**src/rtl/pal_cfg_loader.sv**
```systemverilog
// PAL config loader: byte handshake in, MSB-first serial stream out.
// Optional CRC-8 trailer check enabled by defining CFG_CRC_EN.
module pal_cfg_loader #(
  parameter int N = 8,
  parameter int M = 8,
  parameter int P = 8
) (
  input  logic       CLK,
  input  logic       RES_N,
  input  logic       START,
  input  logic [7:0] DATA_IN,
  input  logic       DATA_VALID,
  output logic       DATA_READY,
  output logic       CFG,
  output logic       CFG_SHIFT,
  output logic       BUSY,
  output logic       DONE,
  output logic       CRC_ERR
);

  localparam int SR_LEN = 2*N*P + P*M;
  localparam int CW     = $clog2(SR_LEN+1);

`ifdef CFG_CRC_EN
  typedef enum logic [2:0] {
    S_IDLE, S_LOAD, S_SHIFT, S_DONE, S_CRC
  } state_t;
`else
  typedef enum logic [2:0] {
    S_IDLE, S_LOAD, S_SHIFT, S_DONE
  } state_t;
`endif

  state_t        state, nxt;
  logic [7:0]    hold;
  logic [CW-1:0] bit_cnt;
  logic [2:0]    bit_idx;
  logic          restart;
  logic          take;
  logic          last_bit;
  logic          byte_end;

  assign restart  = START &
                    ((state == S_IDLE) |
                     (state == S_DONE));
  assign take     = DATA_VALID &
                    (state == S_LOAD);
  assign last_bit = bit_cnt == CW'(SR_LEN-1);
  assign byte_end = bit_idx == 3'd7;

  always_ff @(posedge CLK or negedge RES_N) begin
    if (!RES_N) state <= S_IDLE;
    else        state <= nxt;
  end

  always_comb begin
    nxt        = state;
    DATA_READY = 1'b0;
    CFG_SHIFT  = 1'b0;
    CFG        = 1'b0;
    BUSY       = 1'b0;
    DONE       = 1'b0;
    unique case (state)
      S_IDLE: begin
        if (START) nxt = S_LOAD;
      end
      S_LOAD: begin
        DATA_READY = 1'b1;
        BUSY       = 1'b1;
        if (DATA_VALID) nxt = S_SHIFT;
      end
      S_SHIFT: begin
        BUSY      = 1'b1;
        CFG_SHIFT = 1'b1;
        CFG       = hold[7];
`ifdef CFG_CRC_EN
        if (last_bit)      nxt = S_CRC;
`else
        if (last_bit)      nxt = S_DONE;
`endif
        else if (byte_end) nxt = S_LOAD;
      end
`ifdef CFG_CRC_EN
      S_CRC: begin
        DATA_READY = 1'b1;
        BUSY       = 1'b1;
        if (DATA_VALID) nxt = S_DONE;
      end
`endif
      S_DONE: begin
        DONE = 1'b1;
        if (START) nxt = S_LOAD;
      end
      default: nxt = S_IDLE;
    endcase
  end

  always_ff @(posedge CLK or negedge RES_N) begin
    if (!RES_N) begin
      hold    <= '0;
      bit_cnt <= '0;
      bit_idx <= '0;
    end else begin
      if (restart) bit_cnt <= '0;
      if (take) begin
        hold    <= DATA_IN;
        bit_idx <= '0;
      end
      if (CFG_SHIFT) begin
        hold    <= {hold[6:0], 1'b0};
        bit_idx <= bit_idx + 3'd1;
        bit_cnt <= bit_cnt + CW'(1);
      end
    end
  end

`ifdef CFG_CRC_EN
  logic [7:0] crc;
  logic       crc_err;
  logic       crc_take;

  assign crc_take = DATA_VALID &
                    (state == S_CRC);

  // Running CRC-8 (poly 0x07) folded in a byte at a time
  function automatic logic [7:0] crc8(
    input logic [7:0] c,
    input logic [7:0] d
  );
    logic [7:0] r;
    r = c ^ d;
    for (int i = 0; i < 8; i++)
      r = r[7] ? ({r[6:0], 1'b0} ^ 8'h07)
               : {r[6:0], 1'b0};
    return r;
  endfunction

  always_ff @(posedge CLK or negedge RES_N) begin
    if (!RES_N) begin
      crc     <= '0;
      crc_err <= 1'b0;
    end else if (restart) begin
      crc     <= '0;
      crc_err <= 1'b0;
    end else begin
      if (take)     crc     <= crc8(crc, DATA_IN);
      if (crc_take) crc_err <= DATA_IN != crc;
    end
  end

  assign CRC_ERR = crc_err;
`else
  assign CRC_ERR = 1'b0;
`endif

endmodule

```
**config.mk**
```make
export PLATFORM = ihp-sg13g2
export DESIGN_NAME = pal_cfg_loader
export DESIGN_NICKNAME = d
export VERILOG_FILES = /design/src/rtl/pal_cfg_loader.sv
export SDC_FILE = /design/constraint.sdc
export NUM_CORES = 1
export LEC_CHECK = 0
export BUFFER_PORTS_ARGS = -buffer_cell sg13g2_buf_2
export CORE_MARGIN = 35
export CORE_UTILIZATION = 39
export CTS_CLUSTER_DIAMETER = 60
export CTS_CLUSTER_SIZE = 8
export DETAILED_ROUTE_END_ITERATION = 10
export SLEW_MARGIN = 10
export SYNTH_ARGS = -nofsm -noshare
export SYNTH_HDL_FRONTEND = slang
export SYNTH_SLANG_ARGS = --single-unit
```
**constraint.sdc**
```tcl
create_clock -name CLK -period 1.6 [get_ports CLK]
set_input_delay 0.08 -clock CLK [delete_from_list [all_inputs] [get_ports CLK]]
set_output_delay 0.08 -clock CLK [all_outputs]
set_load 0.01 [all_outputs]
```
**ihp-sg13g2_excerpts/config.mk**
```make
# Some lines of ihp-sg13g2/config.mk
# A value set with ?= is a default, which the design's own settings replace.
export DONT_USE_CELLS += \
sg13g2_lgcp_1 \
sg13g2_sighold \
sg13g2_slgcp_1 \
sg13g2_dfrbp_2
export CORE_MARGIN ?= 17.5
export PLACE_DENSITY ?= 0.65
export MIN_ROUTING_LAYER    ?= Metal2
export MAX_ROUTING_LAYER    ?= Metal5
```
**ihp-sg13g2_excerpts/tech.lef**
```lef
# Some lines of ihp-sg13g2/lef/sg13g2_tech.lef
LAYER Metal1
  TYPE ROUTING ;
  DIRECTION HORIZONTAL ;
  PITCH 0.42 ;
  WIDTH 0.16 ;
END Metal1
LAYER Metal2
  TYPE ROUTING ;
  DIRECTION VERTICAL ;
  PITCH 0.48 ;
  WIDTH 0.20 ;
END Metal2
LAYER Metal3
  TYPE ROUTING ;
  DIRECTION HORIZONTAL ;
  PITCH 0.42 ;
  WIDTH 0.20 ;
END Metal3
LAYER Metal4
  TYPE ROUTING ;
  DIRECTION VERTICAL ;
  PITCH 0.48 ;
  WIDTH 0.20 ;
END Metal4
LAYER Metal5
  TYPE ROUTING ;
  DIRECTION HORIZONTAL ;
  PITCH 0.42 ;
  WIDTH 0.20 ;
END Metal5
# Some lines of ihp-sg13g2/lef/sg13g2_stdcell.lef
SITE CoreSite
  CLASS CORE ;
  SIZE 0.48 BY 3.78 ;
END CoreSite
```
**ihp-sg13g2_excerpts/setRC.tcl**
```tcl
# Some lines of ihp-sg13g2/setRC.tcl
# Resistance in kohm and capacitance in pF, per um of wire. Final timing uses extracted values instead.
set_layer_rc -layer Metal2 -resistance 2.53519E-03 -capacitance 1.69121E-04
set_layer_rc -layer Metal3 -resistance 1.54329E-03 -capacitance 1.82832E-04
set_layer_rc -layer Metal4 -resistance 6.31424E-04 -capacitance 1.66454E-04
set_layer_rc -layer Metal5 -resistance 6.84051E-04 -capacitance 8.57431E-05
set_wire_rc -signal -resistance 2.07259E-03 -capacitance 1.73072E-04
set_wire_rc -clock -resistance 2.48603E-03 -capacitance 1.44812E-04
```
**ihp-sg13g2_excerpts/cells.lib**
```liberty
/* An excerpt, not the whole library; the values are those that the flow read. Cells: for some kinds
   of gate, the type with the most instances after synthesis of the first run. It also covers part
   of the worst setup path after synthesis of the first run. Delay tables are given for some arcs of
   that path, cut to the rows and columns near its slews and loads. Of an arc's conditions, only
   those that set its delay on the path are kept. The other tables are samples, cut to their first
   index points. Other cells, attributes and tables are omitted. */
/* ihp-sg13g2/lib/sg13g2_stdcell_typ_1p20V_25C.lib */
library (sg13g2_stdcell_typ_1p20V_25C) {
  delay_model : table_lookup;
  capacitive_load_unit (1,pf);
  leakage_power_unit : "1pW";
  time_unit : "1ns";
  voltage_unit : "1V";
  nom_temperature : 25;
  nom_voltage : 1.2;
  operating_conditions (sg13g2_stdcell_typ_1p20V_25C) {
    process : 1;
    temperature : 25;
    voltage : 1.2;
  }
  lu_table_template (TIMING_DELAY_7x7ds1) {
    variable_1 : input_net_transition;
    variable_2 : total_output_net_capacitance;
  }
  power_lut_template (passive_POWER_7x1ds1) {
    variable_1 : input_transition_time;
  }
  cell (sg13g2_a21o_1) {
    area : 12.7008;
    pin (X) {
      direction : "output";
      function : "((A1*A2)+B1)";
      timing () {
        related_pin : "A2";
        timing_sense : positive_unate;
        timing_type : combinational;
        when : "!B1";
        cell_fall (TIMING_DELAY_7x7ds1) {
          index_1 ("0.0186, 0.0966, 0.174");
          index_2 ("0.001, 0.0234, 0.039");
          values ( \
            "0.100553, 0.165033, 0.201213", \
            "0.131804, 0.196942, 0.23306", \
            "0.153553, 0.220067, 0.256482" \
          );
        }
      }
    }
    pin (A1) {
      direction : "input";
      capacitance : 0.00271758;
    }
    pin (A2) {
      direction : "input";
      capacitance : 0.00280734;
    }
    pin (B1) {
      direction : "input";
      capacitance : 0.00263163;
    }
  }
  cell (sg13g2_and4_1) {
    area : 14.5152;
    pin (X) {
      direction : "output";
      function : "(A*B*C*D)";
      timing () {
        related_pin : "B";
        timing_sense : positive_unate;
        timing_type : combinational;
        cell_rise (TIMING_DELAY_7x7ds1) {
          index_1 ("0.0186, 0.0966");
          index_2 ("0.001, 0.0234, 0.039");
          values ( \
            "0.127583, 0.210797, 0.255763", \
            "0.157046, 0.240545, 0.285983" \
          );
        }
      }
    }
    pin (A) {
      direction : "input";
      capacitance : 0.00236977;
    }
    pin (B) {
      direction : "input";
      capacitance : 0.00249579;
    }
    pin (C) {
      direction : "input";
      capacitance : 0.00249119;
    }
    pin (D) {
      direction : "input";
      capacitance : 0.00249915;
    }
  }
  cell (sg13g2_buf_8) {
    area : 23.5872;
    pin (X) {
      direction : "output";
      function : "A";
      timing () {
        related_pin : "A";
        timing_sense : positive_unate;
        timing_type : combinational;
        cell_rise (TIMING_DELAY_7x7ds1) {
          index_1 ("0.0186, 0.0966");
          index_2 ("0.001, 0.1872");
          values ( \
            "0.0558704, 0.128711", \
            "0.0936785, 0.167695" \
          );
        }
      }
    }
    pin (A) {
      direction : "input";
      capacitance : 0.00856578;
    }
  }
  cell (sg13g2_dfrbpq_1) {
    area : 48.9888;
    cell_leakage_power : 510.516;
    pin (Q) {
      direction : "output";
      function : "IQ";
      timing () {
        related_pin : "CLK";
        timing_sense : non_unate;
        timing_type : rising_edge;
        cell_rise (TIMING_DELAY_7x7ds1) {
          index_1 ("0.0186, 0.0966");
          index_2 ("0.001, 0.0234");
          values ( \
            "0.156312, 0.221556", \
            "0.193883, 0.259702" \
          );
        }
      }
    }
    pin (CLK) {
      direction : "input";
      capacitance : 0.00276968;
      internal_power () {
        rise_power (passive_POWER_7x1ds1) {
          index_1 ("0.0186, 0.0966");
          values ( \
            "0.0110468, 0.0106605" \
          );
        }
      }
    }
    pin (D) {
      direction : "input";
      capacitance : 0.00141962;
    }
    pin (RESET_B) {
      direction : "input";
      capacitance : 0.00508666;
    }
    ff (IQ,IQN) {
      clear : "RESET_B'";
      clocked_on : "CLK";
      next_state : "D";
    }
  }
  cell (sg13g2_mux2_1) {
    area : 18.144;
    cell_leakage_power : 246.339;
    pin (X) {
      direction : "output";
      function : "(!S*A0)+(S*A1)";
    }
    pin (A0) {
      direction : "input";
      capacitance : 0.00278055;
    }
    pin (A1) {
      direction : "input";
      capacitance : 0.00288461;
    }
    pin (S) {
      direction : "input";
      capacitance : 0.00505031;
    }
  }
  cell (sg13g2_nand3_1) {
    area : 9.072;
    pin (Y) {
      direction : "output";
      function : "!(A*B*C)";
      timing () {
        related_pin : "C";
        timing_sense : negative_unate;
        timing_type : combinational;
        cell_fall (TIMING_DELAY_7x7ds1) {
          index_1 ("0.0186, 0.0966");
          index_2 ("0.001, 0.0234");
          values ( \
            "0.0571511, 0.192513", \
            "0.0828929, 0.223763" \
          );
        }
      }
    }
    pin (A) {
      direction : "input";
      capacitance : 0.00287977;
    }
    pin (B) {
      direction : "input";
      capacitance : 0.00300949;
    }
    pin (C) {
      direction : "input";
      capacitance : 0.00297917;
    }
  }
  cell (sg13g2_nor2_1) {
    area : 7.2576;
    cell_leakage_power : 82.9235;
    pin (Y) {
      direction : "output";
      function : "!(A+B)";
    }
    pin (A) {
      direction : "input";
      capacitance : 0.00304068;
    }
    pin (B) {
      direction : "input";
      capacitance : 0.00291906;
    }
  }
  cell (sg13g2_o21ai_1) {
    area : 9.072;
    cell_leakage_power : 126.64;
    pin (Y) {
      direction : "output";
      function : "!((A1+A2)*B1)";
    }
    pin (A1) {
      direction : "input";
      capacitance : 0.00337155;
    }
    pin (A2) {
      direction : "input";
      capacitance : 0.0033406;
    }
    pin (B1) {
      direction : "input";
      capacitance : 0.00320963;
    }
  }
}
```
# ---- Use of the excerpt's cells after synthesis of the first run
# lib_cell count total_area_um2
set synth_cells_by_type {}
lappend synth_cells_by_type {dfrbpq_1 21 1028.8}
lappend synth_cells_by_type {mux2_1 19 344.7}
lappend synth_cells_by_type {o21ai_1 16 145.2}
lappend synth_cells_by_type {nor2_1 8 58.1}
lappend synth_cells_by_type {nand3_1 5 45.4}
lappend synth_cells_by_type {a21o_1 4 50.8}
lappend synth_cells_by_type {buf_8 3 70.8}
lappend synth_cells_by_type {and4_1 1 14.5}
lappend synth_cells_by_type {{other types (21)} 47 444.4}
lappend synth_cells_by_type {total 124 2202.6}

# ---- Cell delays on the worst setup path before layout of the first run
# No wires, ideal clock.
dict set report synth_path_start {
  path_type {reg-to-reg}
  launch_clk_at_ns 0.0000
}
# lib_cell pins edges in_slew_ns load_cap_pF arc_delay_ns
set synth_path_arcs {}
lappend synth_path_arcs {dfrbpq_1 {CLK to Q} {rise to rise} 0.0000 0.0205 0.2040}
lappend synth_path_arcs {and4_1 {B to X} {rise to rise} 0.0920 0.0087 0.1840}
lappend synth_path_arcs {buf_8 {A to X} {rise to rise} 0.0611 0.0211 0.0844}
lappend synth_path_arcs {nand3_1 {C to Y} {rise to fall} 0.0260 0.0082 0.1030}
lappend synth_path_arcs {a21o_1 {A2 to X} {fall to fall} 0.1008 0.0028 0.1381}
lappend synth_path_arcs {a21o_1 {A2 to X} {fall to fall} 0.0278 0.0014 0.1055}
dict set report synth_path_end {
  arrival_time_ns 0.8191
  required_time_ns 1.4811
  setup_slack_ns 0.6620
}

==> results of run 1 <==
-- sequential cells by signal, summed over array words and instances, names as in the netlist --
name	count
state	2
hold	8
bit_cnt	8
bit_idx	3
-- critical path: stages (launching register included) --
cell and delay, ns:
dfrbpq_1 0.26, nand2b_2 0.22, inv_1 0.10, buf_1 0.19, and2_1 0.13, buf_2 0.08
-- report_power, final --
group / switching (mW) / internal, mW
Sequential: 0.0978 / 0.945
Combinational: 0.308 / 0.362
Clock: 0.124 / 0.121
Total: 0.530 / 1.43
-- kinds of logic (layout without fill, tap and decap cells) --
| logic type | count (synthesis) | in the layout | share of synthesized area [%] |
|---|---|---|---|
| XOR/XNOR | 1 | 1 | 0.6590 |
| flip-flops | 21 | 21 | 46.71 |
| other | 1 | 1 | 0.3295 |
| AND/OR/NAND/NOR | 39 | 39 | 16.39 |
| AO/OA/AOI/OAI | 31 | 31 | 13.92 |
| buffers and inverters | 12 | 38 | 6.343 |
| multiplexers | 19 | 19 | 15.65 |
-- cells in the final DEF, fill, tap and decap left out, types with 2 or more instances in the layout --
| cell | n |
|---|---|
| dfrbpq_1 | 21 |
| mux2_1 | 19 |
| o21ai_1 | 16 |
| buf_2 | 16 |
| buf_1 | 10 |
| nor2_1 | 8 |
| inv_1 | 7 |
| a21oi_1 | 7 |
| nand2_1 | 5 |
| nor2b_1 | 5 |
| nand3_1 | 5 |
| buf_4 | 5 |
| a21o_1 | 4 |
| and2_1 | 3 |
| a22oi_1 | 3 |
| nand2b_1 | 3 |
| nand4_1 | 2 |
-- path summary, 6_finish.rpt --
check	slack, ns	start	to	cells after the start
worst max-delay path	0.35	state[0]	CFG	5
worst min register to register	0.31	bit_cnt[3]	bit_cnt[3]	2
min in group CLK	0.12	DATA_IN[6]	hold[6]	3
worst max register to register	0.48	state[0]	bit_cnt[5]	5
worst min-delay path	0.11	RES_N	state[0]	1
max in group asynchronous	1.10	RES_N	hold[2]	3
-- metrics by stage --
step	std cells	setup slack (ns)
after CTS	150	0.3227
after global routing	150	0.2318
after detailed placement	142	0.4938
final	150	0.3479
after floorplan	124	0.6620
after global placement	142	0.5546
-- area by class of cell --
type	count	area (sq um)	share of cell area, %
clock buffer	5	72.58	3.035
clock inverter	3	16.33	0.6829
inverter	4	21.77	0.9105
multi-input combinational	90	1027	42.94
sequential	21	1029	43.02
tie	1	7.258	0.3035
timing repair buffer	26	217.7	9.105
-- routing by layer --
layer   up-vias  share of wire (%)
Metal1      504                  -
Metal2      428                 58
Metal3       12                 40
Metal4        0                1.3
Metal5        -                  0
==> results.json, run 1 <==
{
  "relSlewSlack_pct": 90.76,
  "clk_pin_slew_ns": 0.04,
  "dr_total_vias": 944,
  "first_pass_iters": 4,
  "row_count": 19,
  "synth_cells": 124,
  "grt_max_degree": 9,
  "power_density_nw_per_um2": 818.9,
  "period_minus_slack_ns": 1.252,
  "placed_area_sq_um": 2302,
  "port_buffers": 16,
  "nNetsFinal": 161,
  "tns_ns": 0,
  "layout-drive-gt1-share_pct": 16.67,
  "setup.worst_path.start_class": "flop",
  "drv_fanout": 0,
  "finalSetupViolCount": 0,
  "ys_ff_latch": 21,
  "coreArea_sq_um": 5378,
  "holdWs_ns": 0.1078,
  "grt.metal3_usage_pct": 3.581,
  "clock_sinks": 21,
  "yosys_warnings": 1,
  "wl_metal3_um": 1582,
  "synth.most_common_cell": "dfrbpq_1",
  "cts_buffers": 5,
  "place.gp.congestion": 0.4752,
  "worstSetupPathType": "reg -> out",
  "n_tap_cell": 0,
  "synth_top_cell_area_share_pct": 46.71,
  "crit_required_ns": 1.52,
  "cts_setup_buffers": 0,
  "htreeDepth": 2,
  "drt_iter0_drc": 37,
  "drc": 0,
  "start_util_pct": 40.96,
  "wire_per_inst_um": 26.05,
  "fin_worst_skew_ns": 0.002888,
  "grt_pass1_vias": 936,
  "synth.avg_cell_area_sq_um": 17.76,
  "finish.instance_area_sq_um": 2391,
  "ys_seq_area_share_pct": 46.71,
  "fp.dieH_um": 145.2,
  "hold_viol_final": 0,
  "antennaDiodeCount": 0,
  "postLayoutCoreUtil_pct": 44.47,
  "ir_worst_vdd_mv": 3.819,
  "routed-wl-metal4_um": 49,
  "worstPathArrival_ns": 1.17,
  "grt_overflow": 0,
  "die_x_um": 145.2,
  "cap_violations": 0,
  "p_leak_nw": 196.5,
  "cts_tree": "built",
  "finalCritPeriodShare_pct": 78.26,
  "hold_class": "in -> async",
  "use_metal4_pct": 0,
  "status": "finished, final reports clean",
  "synth_flop_cell": "dfrbpq_1",
  "clock_latency_ns": 0.19,
  "fill_cells": 335,
  "holdBufCountCts": 0,
  "worst_pin_slew_ns": 0.2317,
  "rsz0062_at_grt": "no",
  "synth_common_cells": "dfrbpq_1, mux2_1, o21ai_1",
  "cts-root-buf": "buf_4",
  "grt_first_pass_wirelength_um": 5997,
  "path_max_fanout": 8,
  "wl_um": 3907,
  "drv_slew": 0,
  "ys_types": 29,
  "ios": 18,
  "synthesis.area_sq_um": 2203,
  "die-area_sq_um": 21070,
  "post_synth_main_area_contributors": "dfrbpq_1, mux2_1, o21ai_1",
  "top_usage_layer": "Metal2",
  "viasPerCell": 6.293,
  "fmax_mhz": 798.7,
  "area_delta_synth_final_pct": 8.567,
  "yosysTopAreaCell": "dfrbpq_1",
  "ctsResizeCount": 0,
  "wl_metal2_um": 2275,
  "p_total_mw": 1.958,
  "syn_nets": 136,
  "grt_use_metal2_pct": 6.738,
  "grt_use_total_pct": 2.495,
  "hpwl_um": 3060,
  "crit_path_end_kind": "primary output",
  "ant_nets": 0,
  "cts.path.max_buffers": 2,
  "antenna_found_initial": 0
}
Power figures use the tool's default switching activity.
==> inputs of run 2 (changes only) <==
==> constraint.sdc (replaced) <==
create_clock -name CLK -period 1.1 [get_ports CLK]
set_input_delay 0.055 -clock CLK [delete_from_list [all_inputs] [get_ports CLK]]
set_output_delay 0.055 -clock CLK [all_outputs]
set_load 0.01 [all_outputs]
==> run 2 against run 1 <==
  * Clock skew hardly changed
  * Cell count is 2.7% higher
  * Core utilization is 1.3 points higher
  * Clock power is 46% higher
  * Critical path type is now reg -> reg
  * Largest cell class unchanged
==> results.json, run 2 (synthesis results as in run 1) <==
{
  "status": "finished, final reports clean",
  "place.gp.congestion": 0.4759,
  "cts.path.max_buffers": 2,
  "grt_use_total_pct": 2.555,
  "p_leak_nw": 195.3,
  "fill_cells": 320,
  "tns_ns": 0,
  "row_count": 19,
  "wl_metal3_um": 1636,
  "cts_buffers": 5,
  "routed-wl-metal4_um": 85,
  "first_pass_iters": 4,
  "final_common_cell": "dfrbpq_1",
  "multiInputGateArea_sq_um": 1027,
  "clk_pin_slew_ns": 0.05,
  "area_delta_synth_final_pct": 11.86,
  "hold_class": "in -> reg",
  "r2r_slack_ns": 0.08,
  "die-area_sq_um": 21070,
  "clock_latency_ns": 0.19,
  "hold-path-cell-count": 3,
  "path_max_fanout": 7,
  "drt_iter0_drc": 50,
  "drv_fanout": 0,
  "grt_overflow": 0,
  "rsz0062_at_grt": "no",
  "seq_area_sq_um": 1029,
  "cpMaxStageDelayCell": "and4_1",
  "hold_viol_final": 0,
  "worstPathArrival_ns": 1.08,
  "antennaDiodeCount": 0,
  "cts-root-buf": "buf_4",
  "viasPerCell": 6.221,
  "cts_tree": "built",
  "ios": 18,
  "start_util_pct": 40.96,
  "htreeDepth": 2,
  "ant_nets": 0,
  "wire_per_inst_um": 25.65,
  "worst_pin_slew_ns": 0.2516,
  "setup.worst_path.start_class": "flop",
  "crit_path_end_kind": "flop",
  "drc": 0,
  "min-delay-start": "START",
  "grt_max_degree": 9,
  "postLayoutCoreUtil_pct": 45.82,
  "highest_layer": "Metal4",
  "whs_endpoint": "state[0]",
  "port_buffers": 16,
  "r2r-start": "bit_cnt[1]",
  "worstSetupPathType": "reg -> reg",
  "holdWs_ns": 0.1023,
  "reg.largest.list": "bit_cnt: 8 flops, hold: 8 flops, bit_idx: 3 flops",
  "reg2reg_to": "bit_cnt[7]",
  "coreArea_sq_um": 5378,
  "period_minus_slack_ns": 1.019,
  "die_x_um": 145.2,
  "fp.dieH_um": 145.2,
  "antenna_found_initial": 0,
  "nNetsFinal": 165,
  "crit_required_ns": 1.16,
  "fin_worst_skew_ns": 0.003261,
  "wl_metal2_um": 2228,
  "finalCritPeriodShare_pct": 92.66,
  "finalSetupViolCount": 0,
  "reg2regPathDepth": 4,
  "ir_worst_vdd_mv": 9.682,
  "relSlewSlack_pct": 89.97,
  "holdBufCountCts": 0,
  "crit_path_max_incr_delay_ns": 0.25,
  "grt_pass1_vias": 990,
  "wl_um": 3950,
  "crit_chain": "and4_1 -> and3_1 -> nand4_1 -> o21ai_1",
  "cap_violations": 0,
  "hpwl_um": 3084,
  "grt_first_pass_wirelength_um": 6249,
  "dr_total_vias": 958,
  "fmax_mhz": 981.1,
  "n_tap_cell": 0,
  "power_density_nw_per_um2": 1193,
  "clock_sinks": 21,
  "layout_common_cells": "dfrbpq_1, mux2_1, buf_2",
  "layout-drive-gt1-share_pct": 19.48,
  "drv_slew": 0
}
## run 2: cell types whose count changed in the layout (fill, tap and decap cells not counted), sizes merged
| cell | before | now |
|---|---|---|
| buf | 31 | 35 |
## run 2: area by class of cell
class                   count  area share (%)
clock buffers               5           2.946
multi-input cells          90           41.68
flip-flops and latches     21           41.75
inverters                   4          0.9573
repair buffers             30           11.71
clock inverters             3          0.6627
tie cells                   1          0.2946
## run 2: metrics by stage
stage,instance area (sq um),setup WS [ns],power (mW),instances
floorplan,2203,0.1620,2.315,124
global placement,2353,0.1630,2.524,146
detailed placement,2353,0.1073,2.569,146
CTS,2453,0.02493,2.941,154
global route,2464,0.002240,3.105,154
finish,2464,0.08071,2.940,154
## run 2: what timing repair did
action	CTS	global route
endpoints found under the setup margin	1	1
setup buffers	0	0
resized for setup	2	2
## run 2: how the worst max path moves through the flow
stage	slack, ns	cells past startpoint	from	endpoint
floorplan	0.16	5	bit_cnt[0]	bit_cnt[6]
global placement	0.16	4	bit_cnt[1]	bit_cnt[6]
detailed placement	0.11	4	bit_cnt[1]	bit_cnt[6]
CTS	0.02	6	state[0]	BUSY
global route	0.002	4	bit_cnt[1]	bit_cnt[7]
finish	0.08	4	bit_cnt[1]	bit_cnt[7]
## run 2: power breakdown
| group | switching [mW] | internal [mW] |
|---|---|---|
| sequential | 0.124 | 1.37 |
| clock | 0.181 | 0.176 |
| combinational | 0.480 | 0.603 |
## run 2: per-layer routing
layer	track usage (%)	vias to the layer above
Metal5	0	-
Metal4	0	0
Metal3	3.859	18
Metal2	6.656	430
Metal1	-	510
## run 2: worst max-delay path: cells and delay by family, from the launching register on
kind / cells / cell delay [ns]
AND/OR/NAND/NOR: 3 / 0.57
AO/OA/AOI/OAI: 1 / 0.07
flip-flops: 1 / 0.24
==> inputs of run 3 (changes only) <==
--- a/config.mk
+++ b/config.mk
@@ -11,6 +11,7 @@
 export CTS_CLUSTER_DIAMETER = 60
 export CTS_CLUSTER_SIZE = 8
 export DETAILED_ROUTE_END_ITERATION = 10
+export HOLD_SLACK_MARGIN = 0.12
 export SLEW_MARGIN = 10
 export SYNTH_ARGS = -nofsm -noshare
 export SYNTH_HDL_FRONTEND = slang
==> run 3 against run 2 <==
  * Clock-buffer cell count is the same
  * Routed wire length rose by 0.81%
  * Die area unchanged
  * Clock power barely moved
  * First-iteration DRC count is 26% higher
  * Design area up 2.7%
  * Hold slack gained 0.046 ns
  * Setup slack hardly changed
  * Critical path type unchanged
  * Critical endpoint unchanged
  * Largest cell class unchanged
  * Largest power group unchanged
==> results.json, run 3 (synthesis results as in run 1) <==
{
  "cts_tree": "built",
  "path_max_fanout": 7,
  "tns_ns": 0,
  "crit_path_end_kind": "flop",
  "die-area_sq_um": 21070,
  "antenna_found_initial": 0,
  "final_common_cell": "dfrbpq_1",
  "ir_worst_vdd_mv": 9.684,
  "first_pass_iters": 4,
  "clk_pin_slew_ns": 0.04,
  "n_tap_cell": 0,
  "layout_common_cells": "dfrbpq_1, mux2_1, buf_2",
  "cp.depth": 4,
  "finalSetupViolCount": 0,
  "finalCritPeriodShare_pct": 92.65,
  "hold-path-cell-count": 3,
  "top_usage_layer": "Metal2",
  "p_leak_nw": 192.9,
  "critPathBufInv": 0,
  "worst_pin_slew_ns": 0.2513,
  "worstPathArrival_ns": 1.08,
  "grt_use_metal2_pct": 6.656,
  "ios": 18,
  "crit_required_ns": 1.16,
  "setup_ws_ns": 0.08085,
  "grt_max_degree": 9,
  "clock_latency_ns": 0.19,
  "fmax_mhz": 981.2,
  "clock_sinks": 21,
  "die_x_um": 145.2,
  "reg2regPathDepth": 4,
  "port_buffers": 16,
  "drv_fanout": 0,
  "reg.largest.list": "bit_cnt: 8 flops, hold: 8 flops, bit_idx: 3 flops",
  "htreeDepth": 2,
  "holdWs_ns": 0.1484,
  "status": "finished, final reports clean",
  "p_total_mw": 2.949,
  "drv_slew": 0,
  "cts_buffers": 5,
  "grt_use_total_pct": 2.559,
  "postLayoutCoreUtil_pct": 47.03,
  "hpwl_um": 3084,
  "grt_pass1_vias": 1001,
  "viasPerCell": 6.114,
  "crit_family": "simple AND/OR/NAND/NOR gates",
  "use_metal4_pct": 0,
  "dp_slack_ns": 0.1073,
  "cap_violations": 0,
  "relSlewSlack_pct": 89.98,
  "setup.worst_path.start_class": "flop",
  "hold_class": "in -> reg",
  "grt.metal3_usage_pct": 3.876,
  "drt_iter0_drc": 63,
  "start_util_pct": 40.96,
  "hold_viol_final": 0,
  "row_count": 19,
  "place.gp.congestion": 0.4759,
  "dr_total_vias": 966,
  "rsz0062_at_grt": "no",
  "nNetsFinal": 169,
  "crit_chain": "and4_1 -> and3_1 -> nand4_1 -> o21ai_1",
  "wl_um": 3982,
  "crit_path_max_incr_delay_ns": 0.25,
  "fin_worst_skew_ns": 0.003635,
  "cts.path.max_buffers": 2,
  "power_density_nw_per_um2": 1166,
  "cpMaxStageDelayCell": "and4_1",
  "wire_per_inst_um": 25.20,
  "antennaDiodeCount": 0,
  "grt_overflow": 0,
  "worstSetupPathType": "reg -> reg",
  "cts-root-buf": "buf_4",
  "period_minus_slack_ns": 1.019,
  "layout-drive-gt1-share_pct": 18.99,
  "ant_nets": 0,
  "drc": 0,
  "grt_first_pass_wirelength_um": 6264,
  "coreArea_sq_um": 5378,
  "fp.dieH_um": 145.2,
  "area_delta_synth_final_pct": 14.83
}
-- run 3: cell count changes in the layout (fill, tap and decap cells not counted) --
cell           before  now
dlygate4sd3_1       0    4
-- run 3: final timing paths --
| kind | from | to | slack (ns) |
|---|---|---|---|
| max | bit_cnt[1] | bit_cnt[7] | 0.08 |
| min | DATA_IN[5] | hold[5] | 0.15 |
| max reg2reg | bit_cnt[1] | bit_cnt[7] | 0.08 |
| min reg2reg | bit_cnt[3] | bit_cnt[3] | 0.31 |
| max in group asynchronous | RES_N | bit_cnt[7] | 0.30 |
| min in group asynchronous | RES_N | hold[6] | 0.48 |
-- run 3: power by group --
group / switching (mW) / internal, mW / total (mW)
Sequential: 0.126 / 1.37 / 1.50
Clock: 0.182 / 0.176 / 0.358
Combinational: 0.480 / 0.611 / 1.09
-- run 3: routing by layer --
layer / routed length, um / up-vias
Metal1: - / 518
Metal2: 2271 / 434
Metal3: 1647 / 14
Metal4: 63 / 0
Metal5: 0 / -
-- run 3: timing repair --
| item | in CTS | in global routing |
|---|---|---|
| hold buffers | 4 | 0 |
| setup endpoints to repair | 1 | 1 |
| setup buffers | 0 | 0 |
| endpoints found under the hold margin | 9 | 0 |
| resized for setup | 2 | 2 |
-- run 3: layout make-up --
type / instances / area [sq um]
Multi-Input combinational cell: 90 / 1027
Clock inverter: 3 / 16.33
Inverter: 4 / 23.59
Sequential cell: 21 / 1029
Clock buffer: 5 / 72.58
Timing Repair Buffer: 34 / 353.8
Tie cell: 1 / 7.258
Fill cell: 313 / 2849
-- run 3: worst min-delay path, cell delays in order --
cell    delay [ns]
buf_2         0.05
mux2_1        0.09
mux2_1        0.09
-- run 3: metrics by stage --
stage	area (sq um)	std cells
final	2529	158
after global routing	2529	158
after CTS	2518	158
after detailed placement	2353	146
after global placement	2353	146
after floorplan	2203	124
